[config.mk]
export PLATFORM = ihp-sg13g2
export DESIGN_NAME = fb_rect_filler
export DESIGN_NICKNAME = d
export VERILOG_FILES = /design/src/rtl/vga_pkg.sv /design/src/rtl/raster_walker.sv /design/src/rtl/fb_rect_filler.sv
export SDC_FILE = /design/constraint.sdc
export NUM_CORES = 1
export LEC_CHECK = 0
export BUFFER_PORTS_ARGS = -buffer_cell sg13g2_buf_2
export CORE_ASPECT_RATIO = 1.75
export CORE_MARGIN = 20
export CORE_UTILIZATION = 35
export DETAILED_ROUTE_END_ITERATION = 10
export PLACE_DENSITY = 0.61
export SLEW_MARGIN = 20
export SYNTH_ARGS = -nofsm -noshare
export SYNTH_HDL_FRONTEND = slang
export SYNTH_SLANG_ARGS = --single-unit
export TNS_END_PERCENT = 50
[constraint.sdc]
create_clock -name clock -period 4.9 [get_ports clock]
set_input_delay 0.49 -clock clock [delete_from_list [all_inputs] [get_ports clock]]
set_output_delay 0.49 -clock clock [all_outputs]
set_load 0.1 [all_outputs]
[src/rtl/vga_pkg.sv]
// Shared framebuffer geometry, pixel type and fill-engine state encoding.
// The VGA output stage imports the same constants so read and write address maps agree.
package vga_pkg;

    localparam int FB_WIDTH  = 400;
    localparam int FB_HEIGHT = 300;
    localparam int ADDR_W    = 17;

    localparam logic [9:0] FB_W10 = 10'(FB_WIDTH);
    localparam logic [9:0] FB_H10 = 10'(FB_HEIGHT);
    localparam logic [ADDR_W-1:0] ROW_STRIDE = ADDR_W'(FB_WIDTH);

    typedef struct packed {
        logic [4:0] r;
        logic [5:0] g;
        logic [4:0] b;
    } rgb565_t;

    typedef enum logic [1:0] {
        IDLE,
        CLIP,
        FILL,
        DONE
    } fill_state_t;

    // y*400 as (y<<8)+(y<<7)+(y<<4), so no multiplier is inferred
    function automatic logic [ADDR_W-1:0] rowBase(input logic [8:0] y);
        logic [ADDR_W-1:0] w_y;
        w_y = ADDR_W'(y);
        return (w_y << 8) + (w_y << 7) + (w_y << 4);
    endfunction

endpackage

[src/rtl/raster_walker.sv]
// Walks a clipped rectangle in raster order, tracking the current pixel and its row base
// address, and flags the final pixel so the fill FSM knows when to stop.
module raster_walker
    import vga_pkg::*;
(
    input  logic              clock,
    input  logic              reset,
    input  logic              start,
    input  logic              step,
    input  logic [8:0]        x,
    input  logic [8:0]        y,
    input  logic [9:0]        x_end,
    input  logic [9:0]        y_end,
    output logic [ADDR_W-1:0] addr,
    output logic              last
);

    logic [9:0]        r_curX;
    logic [9:0]        r_curY;
    logic [ADDR_W-1:0] r_rowBase;
    logic              w_rowEnd;

    assign w_rowEnd = (r_curX == x_end - 10'd1);
    assign last     = w_rowEnd && (r_curY == y_end - 10'd1);
    assign addr     = r_rowBase + ADDR_W'(r_curX);

    // At the end of a row, return to the left edge and move the base down one stride
    always_ff @(posedge clock or negedge reset) begin
        if (!reset) begin
            r_curX    <= '0;
            r_curY    <= '0;
            r_rowBase <= '0;
        end else if (start) begin
            r_curX    <= {1'b0, x};
            r_curY    <= {1'b0, y};
            r_rowBase <= rowBase(y);
        end else if (step) begin
            if (w_rowEnd) begin
                r_curX    <= {1'b0, x};
                r_curY    <= r_curY + 10'd1;
                r_rowBase <= r_rowBase + ROW_STRIDE;
            end else begin
                r_curX <= r_curX + 10'd1;
            end
        end
    end

endmodule

[src/rtl/fb_rect_filler.sv]
// Rectangle fill engine: latches a command, clips it to the framebuffer and writes one
// RGB565 pixel per clock into the video RAM write port.
module fb_rect_filler
    import vga_pkg::*;
(
    input  logic              clock,
    input  logic              reset,
    input  logic              cmd_valid,
    output logic              cmd_ready,
    input  logic [8:0]        cmd_x,
    input  logic [8:0]        cmd_y,
    input  logic [8:0]        cmd_w,
    input  logic [8:0]        cmd_h,
    input  logic [15:0]       cmd_color,
    output logic              busy,
    output logic              done,
    output logic              wr_en,
    output logic [ADDR_W-1:0] wr_addr,
    output logic [15:0]       wr_data
);

    fill_state_t       r_state;
    fill_state_t       w_nextState;

    logic [8:0]        r_x;
    logic [8:0]        r_y;
    logic [8:0]        r_w;
    logic [8:0]        r_h;
    rgb565_t           r_color;

    logic              r_ready;
    logic              r_busy;
    logic              r_done;
    logic              r_wrEn;
    logic [ADDR_W-1:0] r_wrAddr;
    logic [15:0]       r_wrData;

    logic              w_accept;
    logic [9:0]        w_xSum;
    logic [9:0]        w_ySum;
    logic [9:0]        w_xEnd;
    logic [9:0]        w_yEnd;
    logic              w_empty;
    logic              w_start;
    logic              w_step;
    logic [ADDR_W-1:0] w_addr;
    logic              w_last;

    assign w_accept = cmd_valid && r_ready;

    assign w_xSum  = {1'b0, r_x} + {1'b0, r_w};
    assign w_ySum  = {1'b0, r_y} + {1'b0, r_h};
    assign w_xEnd  = (w_xSum > FB_W10) ? FB_W10 : w_xSum;
    assign w_yEnd  = (w_ySum > FB_H10) ? FB_H10 : w_ySum;
    assign w_empty = (r_w == 9'd0) || (r_h == 9'd0) ||
                     ({1'b0, r_x} >= FB_W10) || ({1'b0, r_y} >= FB_H10);

    raster_walker u_walker (
        .clock (clock),
        .reset (reset),
        .start (w_start),
        .step  (w_step),
        .x     (r_x),
        .y     (r_y),
        .x_end (w_xEnd),
        .y_end (w_yEnd),
        .addr  (w_addr),
        .last  (w_last)
    );

    always_ff @(posedge clock or negedge reset) begin
        if (!reset) begin
            r_state <= IDLE;
        end else begin
            r_state <= w_nextState;
        end
    end

    always_comb begin
        w_nextState = r_state;
        w_start     = 1'b0;
        w_step      = 1'b0;
        unique case (r_state)
            IDLE: begin
                if (w_accept) begin
                    w_nextState = CLIP;
                end
            end
            CLIP: begin
                if (w_empty) begin
                    w_nextState = DONE;
                end else begin
                    w_start     = 1'b1;
                    w_nextState = FILL;
                end
            end
            FILL: begin
                w_step = 1'b1;
                if (w_last) begin
                    w_nextState = DONE;
                end
            end
            DONE: begin
                w_nextState = IDLE;
            end
            default: begin
                w_nextState = IDLE;
            end
        endcase
    end

    always_ff @(posedge clock or negedge reset) begin
        if (!reset) begin
            r_x     <= '0;
            r_y     <= '0;
            r_w     <= '0;
            r_h     <= '0;
            r_color <= '0;
        end else if (w_accept) begin
            r_x     <= cmd_x;
            r_y     <= cmd_y;
            r_w     <= cmd_w;
            r_h     <= cmd_h;
            r_color <= rgb565_t'(cmd_color);
        end
    end

    // Ready stays low during the done cycle so the next accept lands strictly after done
    always_ff @(posedge clock or negedge reset) begin
        if (!reset) begin
            r_ready  <= 1'b0;
            r_busy   <= 1'b0;
            r_done   <= 1'b0;
            r_wrEn   <= 1'b0;
            r_wrAddr <= '0;
            r_wrData <= '0;
        end else begin
            r_ready <= (w_nextState == IDLE) && (r_state != DONE);
            r_busy  <= (w_nextState != IDLE) || (r_state == DONE);
            r_done  <= (r_state == DONE);
            r_wrEn  <= (r_state == FILL);
            if (r_state == FILL) begin
                r_wrAddr <= w_addr;
                r_wrData <= r_color;
            end
        end
    end

    assign cmd_ready = r_ready;
    assign busy      = r_busy;
    assign done      = r_done;
    assign wr_en     = r_wrEn;
    assign wr_addr   = r_wrAddr;
    assign wr_data   = r_wrData;

endmodule

After elaboration in Yosys (flattened, before gate mapping)
Cells that the tools add are included.

Flip-flop bits (word level): 128. Latch bits: 0. Bits in writable memories: 0. Memory bits (read-only): 0. Input port bits: 55. Output and inout port bits: 37. Memories kept: 0.

Add/subtract/negate cells: 10. Multipliers: 0. Div/mod/pow operators: 0. $lt $le $gt $ge: 4. Eq/ne operators: 6. Shift operators: 0. Multiplexer cells: 18. Bitwise logic cells: 0. Reductions and logical operators: 15.

Operators by type and width (number): 10-bit 2-to-1 mux (8); 17-bit 2-to-1 mux (3); 10-bit by 1-bit adder with 10-bit output (second input constant) (2); 9-bit by 9-bit adder with 10-bit output (2); 10-bit == test (2); 10-bit by 9-bit > comparator with 1-bit output (second input constant) (2); 10-bit by 1-bit subtractor with 10-bit output (second input constant) (2); 9-bit >= comparator (second input constant) (2); 9-bit logical NOT (2); 17-bit by 10-bit adder with 17-bit output (1); 17-bit by 13-bit adder with 17-bit output (1); 17-bit by 16-bit adder with 17-bit output (1); 17-bit by 9-bit adder with 17-bit output (second input constant) (1); 2-bit case mux with 4 select lines (1); 2-bit nonzero test (3); 2-bit == test (second input constant) (2); 2-bit logical NOT (2); 1-bit logical OR (4); 1-bit 2-to-1 mux (4); 2-bit 2-to-1 mux (2); 1-bit logical AND (3); 2-bit by 1-bit == test with 1-bit output (second input constant) (1); 2-bit != test (second input constant) (1); 2-bit AND reduction (1).

Depth between registers and ports, before layout
Gate-level depths: netlist of run 1.

Word-level depth: 10. Gate-level depth with buffers: 19. Mapped depth without buffers: 14.

By module
A second synthesis of run 1 with hierarchy kept.

Cell total of the unflattened synthesis: 951. Area total of the unflattened synthesis: 15105.8 µm².

By module, submodules not included: fb_rect_filler (instances 1, cells an instance 424, area an instance 8498.5 µm², sequential area each 4458.0 µm²); raster_walker (instances 1, cells an instance 527, area an instance 6607.3 µm², sequential area each 1616.6 µm²).

Worst setup path before layout of run 1
Ideal clock, no wire load.

Kind: register to register. From: register r_y[0]. To: register r_state[0]. Library setup time: 127 ps. Arrival time: 2232 ps. Required time: 4773 ps. Setup slack: 2541 ps. Cell stages (with the launch flop): 19. Buffers on the path: 4. Clock period less this slack: 2359 ps. Path through: dfrbpq_1 buf_4 and2_1 a221oi_1 o21ai_1 a221oi_1 buf_2 mux2_1 nand3_1 o21ai_1 a221oi_1 or4_1 buf_4 and3_1 buf_4 and4_1 a21oi_1 or4_1 o21ai_1.

Word-level cells in the longest chain between the ends: 8. Elaborated cells on any way between the ends: 11. Those cells by class: 2 x add/sub; 2 x order compare; 1 x eq/ne; 4 x mux; 2 x reduce/logical.

RTL lines: from (decl) (line fb_rect_filler.sv:26) `logic [8:0] r_y;`; from (signal assigned) (line fb_rect_filler.sv:121) `r_y <= cmd_y;`; 9-bit by 9-bit adder with 10-bit output (line fb_rect_filler.sv:52) `assign w_ySum = {1'b0, r_y} + {1'b0, r_h};`; 10-bit by 9-bit > comparator with 1-bit output (line fb_rect_filler.sv:54) `assign w_yEnd = (w_ySum > FB_H10) ? FB_H10 : w_ySum;`; 10-bit 2-to-1 mux (line fb_rect_filler.sv:54); 10-bit by 1-bit subtractor with 10-bit output (line raster_walker.sv:24) `assign last = w_rowEnd && (r_curY == y_end - 10'd1);`; 10-bit == test (line raster_walker.sv:24); 1-bit logical AND (line raster_walker.sv:24); 2-bit 2-to-1 mux (line fb_rect_filler.sv:99) `if (w_last) begin`; 2-bit case mux with 4 select lines * (line fb_rect_filler.sv:83) `unique case (r_state)`; net w_nextState[0] (line fb_rect_filler.sv:23) `fill_state_t w_nextState;`; to (signal assigned) (line fb_rect_filler.sv:75) `r_state <= w_nextState;`; to (decl) (line fb_rect_filler.sv:22) `fill_state_t r_state;`.

The timed path passes the listed nets; every way through them passes the cells marked *. A chain may end at the register's enable or synchronous reset.

Worst setup path after layout of run 1
From: register r_x[0]. To: register r_state[0].

Word-level cells in the longest chain between the ends: 8. Elaborated cells on any way between the ends: 12. Those cells by class: 2 x add/sub; 2 x order compare; 1 x eq/ne; 4 x mux; 3 x reduce/logical.

RTL lines: from (decl) (line fb_rect_filler.sv:25) `logic [8:0] r_x;`; from (signal assigned) (line fb_rect_filler.sv:120) `r_x <= cmd_x;`; 9-bit by 9-bit adder with 10-bit output (line fb_rect_filler.sv:51) `assign w_xSum = {1'b0, r_x} + {1'b0, r_w};`; 10-bit by 9-bit > comparator with 1-bit output (line fb_rect_filler.sv:53) `assign w_xEnd = (w_xSum > FB_W10) ? FB_W10 : w_xSum;`; 10-bit 2-to-1 mux (line fb_rect_filler.sv:53); 10-bit by 1-bit subtractor with 10-bit output (line raster_walker.sv:23) `assign w_rowEnd = (r_curX == x_end - 10'd1);`; 10-bit == test (line raster_walker.sv:23); 1-bit logical AND (line raster_walker.sv:24); 2-bit 2-to-1 mux (line fb_rect_filler.sv:99); 2-bit case mux with 4 select lines * (line fb_rect_filler.sv:83); net w_nextState[0] (line fb_rect_filler.sv:23).

Marked as above.

==> results of run 1 <==
cells by family after synthesis:
group | after synthesis
AND/OR/NAND/NOR | 388
AO/OA/AOI/OAI | 211
buffers and inverters | 144
flip-flops | 124
XOR/XNOR | 89
multiplexers | 78
registers in the layout, indices dropped and copies added (netlist names):
signal and count:
r_h 9, cmd_ready 1, u_walker.r_rowBase 13, done 1, r_w 9, wr_addr 17
r_state 2, busy 1, u_walker.r_curY 10, wr_data 16, wr_en 1, r_color 16
r_y 9, u_walker.r_curX 10, r_x 9
metal layers:
metal   share of wire [%]  track usage, %
Metal3                 40           8.974
Metal5                  0               0
Metal2                 57           17.84
Metal4                3.1               0
area by class of cell:
type	count	area [um2]
timing repair buffer	172	1413
sequential	124	6075
multi-input combinational	766	8228
inverter	41	223.2
clock buffer	49	1504
fill	2690	25640
clock inverter	4	21.77
metrics by stage:
| step | worst slack [ns] | util [%] | hold slack (ns) | cells | cell area [um2] |
|---|---|---|---|---|---|
| 2_1_floorplan | 2.541 | - | 0.2886 | 1034 | 15420 |
| 3_3_place_gp | 1.952 | 36.97 | 0.2712 | 1103 | 15940 |
| 3_5_place_dp | 1.799 | 36.97 | 0.2760 | 1103 | 15940 |
| 4_1_cts | 1.756 | 40.51 | 0.2639 | 1156 | 17470 |
| 5_1_grt | 1.383 | 40.51 | 0.2560 | 1156 | 17470 |
| 6_report | 1.727 | 40.51 | 0.2785 | 1156 | 17470 |
worst min path at each step:
stage | startpoint | end | cells after the start
detailed placement | wr_addr[14] | wr_addr[14] | 2
global placement | wr_addr[13] | wr_addr[13] | 2
CTS | cmd_color[4] | r_color[4] | 2
finish | wr_addr[11] | wr_addr[11] | 2
global route | cmd_color[4] | r_color[4] | 2
floorplan | r_state[1] | done | 1
cell usage after synthesis:
cell      instances
and4_1            3
xnor2_1          67
nor3_1           31
a22oi_1          24
mux4_1            1
nand4_1          11
nor2_1           97
nor4_1           15
nand3b_1          5
nand3_1          35
o21ai_1          83
buf_1            77
inv_1            41
a21o_1           17
buf_2            13
a21oi_1          73
or2_1            25
nand2_1          83
nand2_2           1
nor2_2            2
or4_1             7
mux2_1           77
buf_8             3
xor2_1           22
and3_1           11
buf_4            10
and2_1           21
nand2b_1         22
nor3_2            4
or3_1             5
a21oi_2           2
nor2b_1          10
dfrbpq_1        124
a221oi_1         12
worst max-delay path: stages, from the launching register on:
cell and delay, ns:
dfrbpq_1 0.28, a22oi_1 0.15, o21ai_1 0.29, nand3_1 0.17, a21oi_2 0.14, buf_1 0.18, nor4_1 0.08, nor3_1 0.17
a21oi_1 0.13, nor3_2 0.18, o21ai_1 0.11, a22oi_1 0.17, nand4_1 0.40, buf_1 0.27, or4_1 0.24, o21ai_1 0.08
==> flow_metrics.env, run 1 <==
export IMPL_fin_nets=1209
export IMPL_cp_required_ns=5.14
export IMPL_cts_tree="built"
export IMPL_cts_setup_buffers=0
export IMPL_failed_checks="max-fanout violations"
export IMPL_hp_class="reg -> reg"
export IMPL_synth_compound_area_share_pct=13.59
export IMPL_yosysTopAreaCellShare_pct=39.40
export IMPL_drtIter0Drc=380
export IMPL_antenna_found_initial=0
export IMPL_slew_limit_headroom_pct=83.35
export IMPL_syn_nets=1089
export IMPL_grt_ovfl_total=0
export IMPL_cp_data_arrival_time_ns=3.41
export IMPL_cts_resized=0
export IMPL_insertion_delay_ns=0.37
export IMPL_syn_area_per_cell_um2=14.91
export IMPL_tapCellCount=0
export IMPL_syn_inst=1034
export IMPL_clk_pin_slew_ns=0.03
export IMPL_numCtsBuffers=49
export IMPL_crit_fanout=8
export IMPL_die_h_um=317.7
export IMPL_rsz0062_at_grt="no"
export IMPL_cts_num_sinks=124
export IMPL_fin_setup_tns_ns=0
export IMPL_fp_dieW_um=198.7
export IMPL_viasPerCell=6.379
export IMPL_synth_simple_area_share_pct=22.09
export IMPL_route_metal4_wl_um=950
export IMPL_mostFrequentLayoutCell="dfrbpq_1"
export IMPL_place_congestion=0.4984
export IMPL_finalSetupViolCount=0
export IMPL_worstMarginPinSlew_ns=0.4176
export IMPL_synthTopCellsByArea="dfrbpq_1, mux2_1, xnor2_1"
export IMPL_core_area_um2=43110
export IMPL_worstReg2RegEnd="r_state[0]"
export IMPL_critical_path_startpoint="r_x[0]"
export IMPL_timing_final_crit_share_pct=64.75
export IMPL_wl_metal2_mm=17.48
export IMPL_drtPass1Iterations=5
export IMPL_cts_root_buffer="buf_8"
export IMPL_drc=0
export IMPL_status="finished with violations"
export IMPL_cts_buffer_depth=3
export IMPL_insertedDiodeCount=0
export IMPL_grt_pass1_wl_mm=47.56
export IMPL_grt_pass1_vias=7194
export IMPL_fin_skew_ns=0.01128
export IMPL_setup_worst_path_end="r_state[0]"
export IMPL_synth_comb_area_leader="simple AND/OR/NAND/NOR gates"
export IMPL_portBuffers=91
export IMPL_cp_end_kind="register"
export IMPL_rrSetupSlack_ns=1.73
export IMPL_cp_start_kind="register"
export IMPL_area_delta_synth_final_pct=13.27
export IMPL_core_rowCount=72
export IMPL_ys_seq_elements=124
export IMPL_wl_per_cell_um=26.51
export IMPL_start_util_pct=35.77
export IMPL_max_cap_viol_count=0
export IMPL_vias=7374
export IMPL_ys_warn_count=1
export IMPL_yosysTopAreaCell="dfrbpq_1"
export IMPL_htree_levels=5
export IMPL_place_hpwl_mm=24.13
export IMPL_fin_crit_ns=3.173
export IMPL_fanout_violations=1
export IMPL_die_area_um2=63110
export IMPL_grtUsageTotal_pct=6.473
export IMPL_syn_area_um2=15420
export IMPL_finalHoldViolations=0
export IMPL_io_pins=92
export IMPL_seq_area_frac_synth_pct=39.40
export IMPL_muxShareOfSynthArea_pct=9.309
export IMPL_drv_slew=0
export IMPL_crit_type="reg -> reg"
export IMPL_rr_worst_depth=15
export IMPL_layout_common_cells="dfrbpq_1, nor2_1, buf_2"
export IMPL_post_route_cells_drive_above_1_share_pct=12.89
export IMPL_r2r_start="r_x[0]"
export IMPL_timing_fmax_mhz=315.2
export IMPL_yosysUniqueCellTypes=34
export IMPL_routed_wl_mm=30.64
export IMPL_hold_buffers=0
export IMPL_antenna_left=0
export IMPL_grt_max_degree=17
export IMPL_synth_xor_area_share_pct=8.379
export IMPL_wl_metal3_mm=12.21
Power of run 1 is not shown: default switching activity piles up to over one toggle a cycle in this logic, so the estimate is an artifact.
==> run 2: changes to the inputs <==
==> constraint.sdc (replaced) <==
create_clock -name clock -period 3.2 [get_ports clock]
set_input_delay 0.32 -clock clock [delete_from_list [all_inputs] [get_ports clock]]
set_output_delay 0.32 -clock clock [all_outputs]
set_load 0.1 [all_outputs]
==> run 2 against run 1 <==
  * The flow still finishes with violations (max-fanout violations)
  * Global-route usage up 0.24 points
  * Wire length increased by 2.0%
  * Worst setup slack worse by 1.4 ns
  * Worst hold slack got worse by 0.15 ns
  * Die area did not move
  * Register-to-register slack got worse by 1.4 ns
  * Final cell count up 0.61%
  * Non-clock buffer count grew 7
  * First-iteration DRC count shrank 14%
  * Utilization increased by 0.15 points
  * Sequential cell count stayed put
  * Critical endpoint is now u_walker.r_rowBase[12]
==> flow_metrics.env, run 2 (synthesis gave the netlist of run 1 again) <==
export IMPL_status="finished with violations"
export IMPL_failed_checks="max-fanout violations"
export IMPL_largest_register_ffs=17
export IMPL_final_cells=1163
export IMPL_start_util_pct=35.77
export IMPL_fin_setup_tns_ns=0
export IMPL_rsz0062_at_grt="no"
export IMPL_worstMarginPinSlew_ns=0.3959
export IMPL_crit_type="reg -> reg"
export IMPL_max_cap_viol_count=0
export IMPL_mostFrequentLayoutCell="dfrbpq_1"
export IMPL_grt_max_degree=17
export IMPL_grt_pass1_vias=7267
export IMPL_slew_limit_headroom_pct=84.21
export IMPL_cts_root_buffer="buf_8"
export IMPL_rr_worst_depth=17
export IMPL_finalHoldViolations=0
export IMPL_worstReg2RegEnd="u_walker.r_rowBase[12]"
export IMPL_cts_buffer_depth=3
export IMPL_insertion_delay_ns=0.38
export IMPL_numCtsBuffers=49
export IMPL_fin_crit_ns=2.850
export IMPL_hp_class="in -> reg"
export IMPL_fin_skew_ns=0.01207
export IMPL_die_h_um=317.7
export IMPL_layout_common_cells="dfrbpq_1, nor2_1, buf_2"
export IMPL_cts_tree="built"
export IMPL_place_hpwl_mm=24.58
export IMPL_finalSetupViolCount=0
export IMPL_core_rowCount=72
export IMPL_drtPass1Iterations=5
export IMPL_fanout_violations=1
export IMPL_max_stage_delay_ns=0.27
export IMPL_fin_nets=1216
export IMPL_cp_end_kind="register"
export IMPL_cts_num_sinks=124
export IMPL_grt_ovfl_total=0
export IMPL_wl_metal2_mm=17.40
export IMPL_viasPerCell=6.363
export IMPL_clk_pin_slew_ns=0.02
export IMPL_portBuffers=91
export IMPL_post_route_cells_drive_above_1_share_pct=13.33
export IMPL_dp_cells=1108
export IMPL_crit_path_top_delay_cell="dfrbpq_1"
export IMPL_drtIter0Drc=327
export IMPL_crit_chain="a22oi_1, o21ai_1, nand3_1, a21oi_2, buf_1, nor4_1, nor3_1, a21oi_1, nor3_2, or3_1, and3_1, nand4_1, buf_1, buf_2, nor3_2, xnor2_1, a21oi_1"
export IMPL_wl_metal3_mm=12.42
export IMPL_htree_levels=5
export IMPL_drv_slew=0
export IMPL_hold_start="cmd_w[2]"
export IMPL_crit_fanout=8
export IMPL_fp_dieW_um=198.7
export IMPL_route_metal4_wl_mm=1.444
export IMPL_cp_data_arrival_time_ns=3.09
export IMPL_rrSetupSlack_ns=0.35
export IMPL_critical_path_startpoint="r_x[0]"
export IMPL_cp_required_ns=3.45
export IMPL_antenna_left=0
export IMPL_grtUsageTotal_pct=6.709
export IMPL_io_pins=92
export IMPL_routed_wl_mm=31.26
export IMPL_cp_start_kind="register"
export IMPL_tapCellCount=0
export IMPL_insertedDiodeCount=0
export IMPL_place_congestion=0.4999
export IMPL_grt_pass1_wl_mm=49.01
export IMPL_r2r_start="r_x[0]"
export IMPL_setup_worst_path_end="u_walker.r_rowBase[12]"
export IMPL_die_area_um2=63110
export IMPL_drc=0
export IMPL_timing_final_crit_share_pct=89.05
export IMPL_wl_per_cell_um=26.88
export IMPL_vias=7400
export IMPL_timing_fmax_mhz=350.9
export IMPL_core_area_um2=43110
export IMPL_antenna_found_initial=0
export IMPL_area_delta_synth_final_pct=13.69
==> run 2: cell types whose count changed in the layout (fill, tap and decap cells not counted) <==
cell | previous run | this run
buf_2 | 91 | 96
buf_1 | 81 | 83
nor2_1 | 97 | 96
nor2_2 | 2 | 3
==> run 2: critical path: cells and delay by family, from the launching register on <==
kind	cells	cell delay, ns
DFF	1	0.27
and+or+nand+nor	8	1.06
buffers and inverters	3	0.52
xor gates and xnor gates	1	0.11
AOI/OAI and AO/OA	5	0.73
==> run 2: layout make-up <==
cell class,count,area (um2)
inverter,41,223.2
clock inverter,4,21.77
timing repair buffer,179,1473
clock buffer,49,1504
fill,2691,25580
sequential,124,6075
multi-input combinational,766,8232
==> run 2: worst min path at each step <==
stage                       end  slack [ns]  cells after the start
finish                   r_w[2]        0.13                      2
global placement     wr_addr[5]        0.27                      2
floorplan                  done        0.29                      1
global route             r_w[2]        0.07                      2
CTS                      r_x[0]        0.11                      2
detailed placement  wr_addr[16]        0.28                      2
==> run 2: layer usage <==
metal,up-vias,global-route usage (%),part of all wire (%)
Metal2,3354,18.51,56
Metal3,167,9.106,40
Metal1,3879,-,-
Metal4,0,0.2280,4.6
Metal5,-,0,0
==> run 2: repair_timing <==
action,in CTS,in global routing
endpoints found under the setup margin,0,12
setup buffers,0,2
resized for setup,0,4
hold buffers,0,0
==> run 2: metrics by stage <==
stage	cell area [um2]	setup WS, ns	utilization, %	hold WS (ns)
after floorplan	15420	0.8411	-	0.2886
final	17530	0.3503	40.66	0.1327
after global routing	17530	0.01063	40.66	0.07458
after global placement	15980	0.3513	37.06	0.2729
after detailed placement	15980	0.2639	37.06	0.2762
after CTS	17500	0.2237	40.60	0.1073
Power of run 2 is left out for the same reason.
==> run 3: changes to the inputs <==
==> constraint.sdc (replaced) <==
create_clock -name clock -period 2.7 [get_ports clock]
set_input_delay 0.27 -clock clock [delete_from_list [all_inputs] [get_ports clock]]
set_output_delay 0.27 -clock clock [all_outputs]
set_load 0.1 [all_outputs]
==> run 3 against run 2 <==
  * Critical endpoint is now r_state[0]
  * Final cell count increased by 4.6%
  * The run still ends with max-fanout violations unresolved
  * Sequential share of layout area decreased by 1.1 points
  * Largest cell class unchanged
  * Sequential cell count unchanged
  * First-iteration DRC count increased by 34%
  * Wire length increased by 0.67%
  * Clock skew increased by 0.012 ns
  * Design area increased by 3.4%
==> flow_metrics.env, run 3 (synthesis gave the netlist of run 1 again) <==
export IMPL_crit_fanout=6
export IMPL_crit_buf_inv=5
export IMPL_nFillCells=2668
export IMPL_rsz0062_at_grt="yes"
export IMPL_tapCellCount=0
export IMPL_cts_buffer_depth=3
export IMPL_crit_family="compound AO/OA/AOI/OAI gates"
export IMPL_critical_path_startpoint="r_x[1]"
export IMPL_drv_slew=0
export IMPL_r2r_start="r_x[1]"
export IMPL_io_pins=92
export IMPL_hold_end="r_y[8]"
export IMPL_fin_ws_ns=0.09366
export IMPL_core_area_um2=43110
export IMPL_die_h_um=317.7
export IMPL_antenna_found_initial=0
export IMPL_start_util_pct=35.77
export IMPL_grt_pass1_wl_mm=48.00
export IMPL_failed_checks="max-fanout violations"
export IMPL_dp_slack_ns=-0.02569
export IMPL_die_area_um2=63110
export IMPL_cp_required_ns=2.94
export IMPL_timing_fmax_mhz=383.7
export IMPL_post_route_cells_drive_above_1_share_pct=15.04
export IMPL_drc=0
export IMPL_hp_class="in -> reg"
export IMPL_largest_register_ffs=17
export IMPL_hold_start="cmd_y[8]"
export IMPL_fanout_violations=1
export IMPL_slew_limit_headroom_pct=88.45
export IMPL_portBuffers=91
export IMPL_dp_cells=1131
export IMPL_drtIter0Drc=439
export IMPL_finalSetupViolCount=0
export IMPL_wl_per_cell_um=25.86
export IMPL_max_stage_delay_ns=0.23
export IMPL_final_seq_area_um2=6080
export IMPL_cts_num_sinks=124
export IMPL_antenna_left=0
export IMPL_max_cap_viol_count=0
export IMPL_finalHoldViolations=0
export IMPL_worstMarginPinSlew_ns=0.2895
export IMPL_fin_nets=1270
export IMPL_layout_common_cells="dfrbpq_1, buf_1, buf_2"
export IMPL_insertedDiodeCount=0
export IMPL_fin_crit_ns=2.606
export IMPL_crit_chain="a22oi_1, o21ai_1, buf_2, a221oi_1, o21ai_1, buf_1, a21oi_1, a22oi_1, buf_2, or3_1, a21o_1, nand3_1, and3_1, nand4_1, buf_4, buf_8, or4_1, o21ai_1"
export IMPL_fp_dieW_um=198.7
export IMPL_vias=7647
export IMPL_viasPerCell=6.283
export IMPL_htree_levels=5
export IMPL_fin_skew_ns=0.02399
export IMPL_place_hpwl_mm=24.40
export IMPL_final_cells=1217
export IMPL_numCtsBuffers=49
export IMPL_cp_end_kind="register"
export IMPL_drtPass1Iterations=4
export IMPL_clk_pin_slew_ns=0.02
export IMPL_crit_path_top_delay_cell="or4_1"
export IMPL_mostFrequentLayoutCell="dfrbpq_1"
export IMPL_cp_data_arrival_time_ns=2.84
export IMPL_grt_pass1_vias=7300
export IMPL_worst_hold_path_num_cells=2
export IMPL_worstReg2RegEnd="r_state[0]"
export IMPL_rr_worst_depth=18
export IMPL_cp_start_kind="register"
export IMPL_place_congestion=0.4977
export IMPL_timing_final_crit_share_pct=96.53
export IMPL_grt_ovfl_total=0
export IMPL_crit_type="reg -> reg"
export IMPL_insertion_delay_ns=0.39
export IMPL_routed_wl_mm=31.47
export IMPL_grtUsageTotal_pct=6.518
export IMPL_core_rowCount=72
export IMPL_area_delta_synth_final_pct=17.55
export IMPL_multiInputGateArea_um2=8292
export IMPL_cts_root_buffer="buf_8"
export IMPL_status="finished with violations"
export IMPL_grt_max_degree=17
export IMPL_cts_tree="built"
export IMPL_crit_top_cell="o21ai_1"
export IMPL_rrSetupSlack_ns=0.09
## run 3: cell count changes in the layout (fill, tap and decap cells not counted), sizes merged
cell,previous run,this run
dlygate4sd3,0,8
buf,228,274
## run 3: timing repair
| action | 4_1_cts | 5_1_grt |
|---|---|---|
| setup buffers | 4 | 21 |
| gates resized for setup | 1 | 23 |
| pin swaps | 6 | 27 |
| endpoints found under the setup margin | 9 | 33 |
| endpoints found under the hold margin | 0 | 8 |
| hold buffers | 0 | 8 |
## run 3: worst register-to-register path: stages, from the launching register on
cell and delay, ns:
dfrbpq_2 0.20, a22oi_1 0.17, o21ai_1 0.10, buf_2 0.11, a221oi_1 0.16, o21ai_1 0.17, buf_1 0.11, a21oi_1 0.09
a22oi_1 0.09, buf_2 0.12, or3_1 0.14, a21o_1 0.12, nand3_1 0.05, and3_1 0.16, nand4_1 0.14, buf_4 0.14
buf_8 0.08, or4_1 0.23, o21ai_1 0.10
## run 3: layer usage
layer,wire length (um),track usage [%],vias to the layer above
Metal1,-,-,3992
Metal2,17700,17.52,3475
Metal3,12430,9.133,180
Metal4,1336,0.3178,0
Metal5,0,0,-
## run 3: layout make-up
| class | count | area share, % |
|---|---|---|
| Timing Repair Buffer | 233 | 11.05 |
| Sequential cell | 124 | 33.55 |
| Clock buffer | 49 | 8.299 |
| Inverter | 41 | 1.231 |
| Multi-Input combinational cell | 766 | 45.75 |
| Clock inverter | 4 | 0.1201 |
## run 3: worst max-delay path by stage
| stage | slack [ns] | depth (start not counted) | end |
|---|---|---|---|
| final | 0.09 | 18 | r_state[0] |
| after global routing | -0.1 | 20 | u_walker.r_curY[7] |
| after CTS | 0.005 | 18 | u_walker.r_rowBase[11] |
| after detailed placement | -0.03 | 17 | u_walker.r_rowBase[11] |
| after global placement | 0.08 | 18 | u_walker.r_rowBase[12] |
| after floorplan | 0.34 | 18 | r_state[0] |
## run 3: through the flow
stage           TNS, ns  util (%)  instance area (um2)  hold slack, ns
6_report              0     42.04                18120         0.07355
5_1_grt         -0.8946     42.04                18120        0.001085
4_1_cts               0     41.15                17740         0.03829
3_5_place_dp   -0.03477     37.52                16180          0.2750
3_3_place_gp          0     37.52                16180          0.2741
2_1_floorplan         0         -                15420          0.2886
Power of run 3 is left out for the same reason.
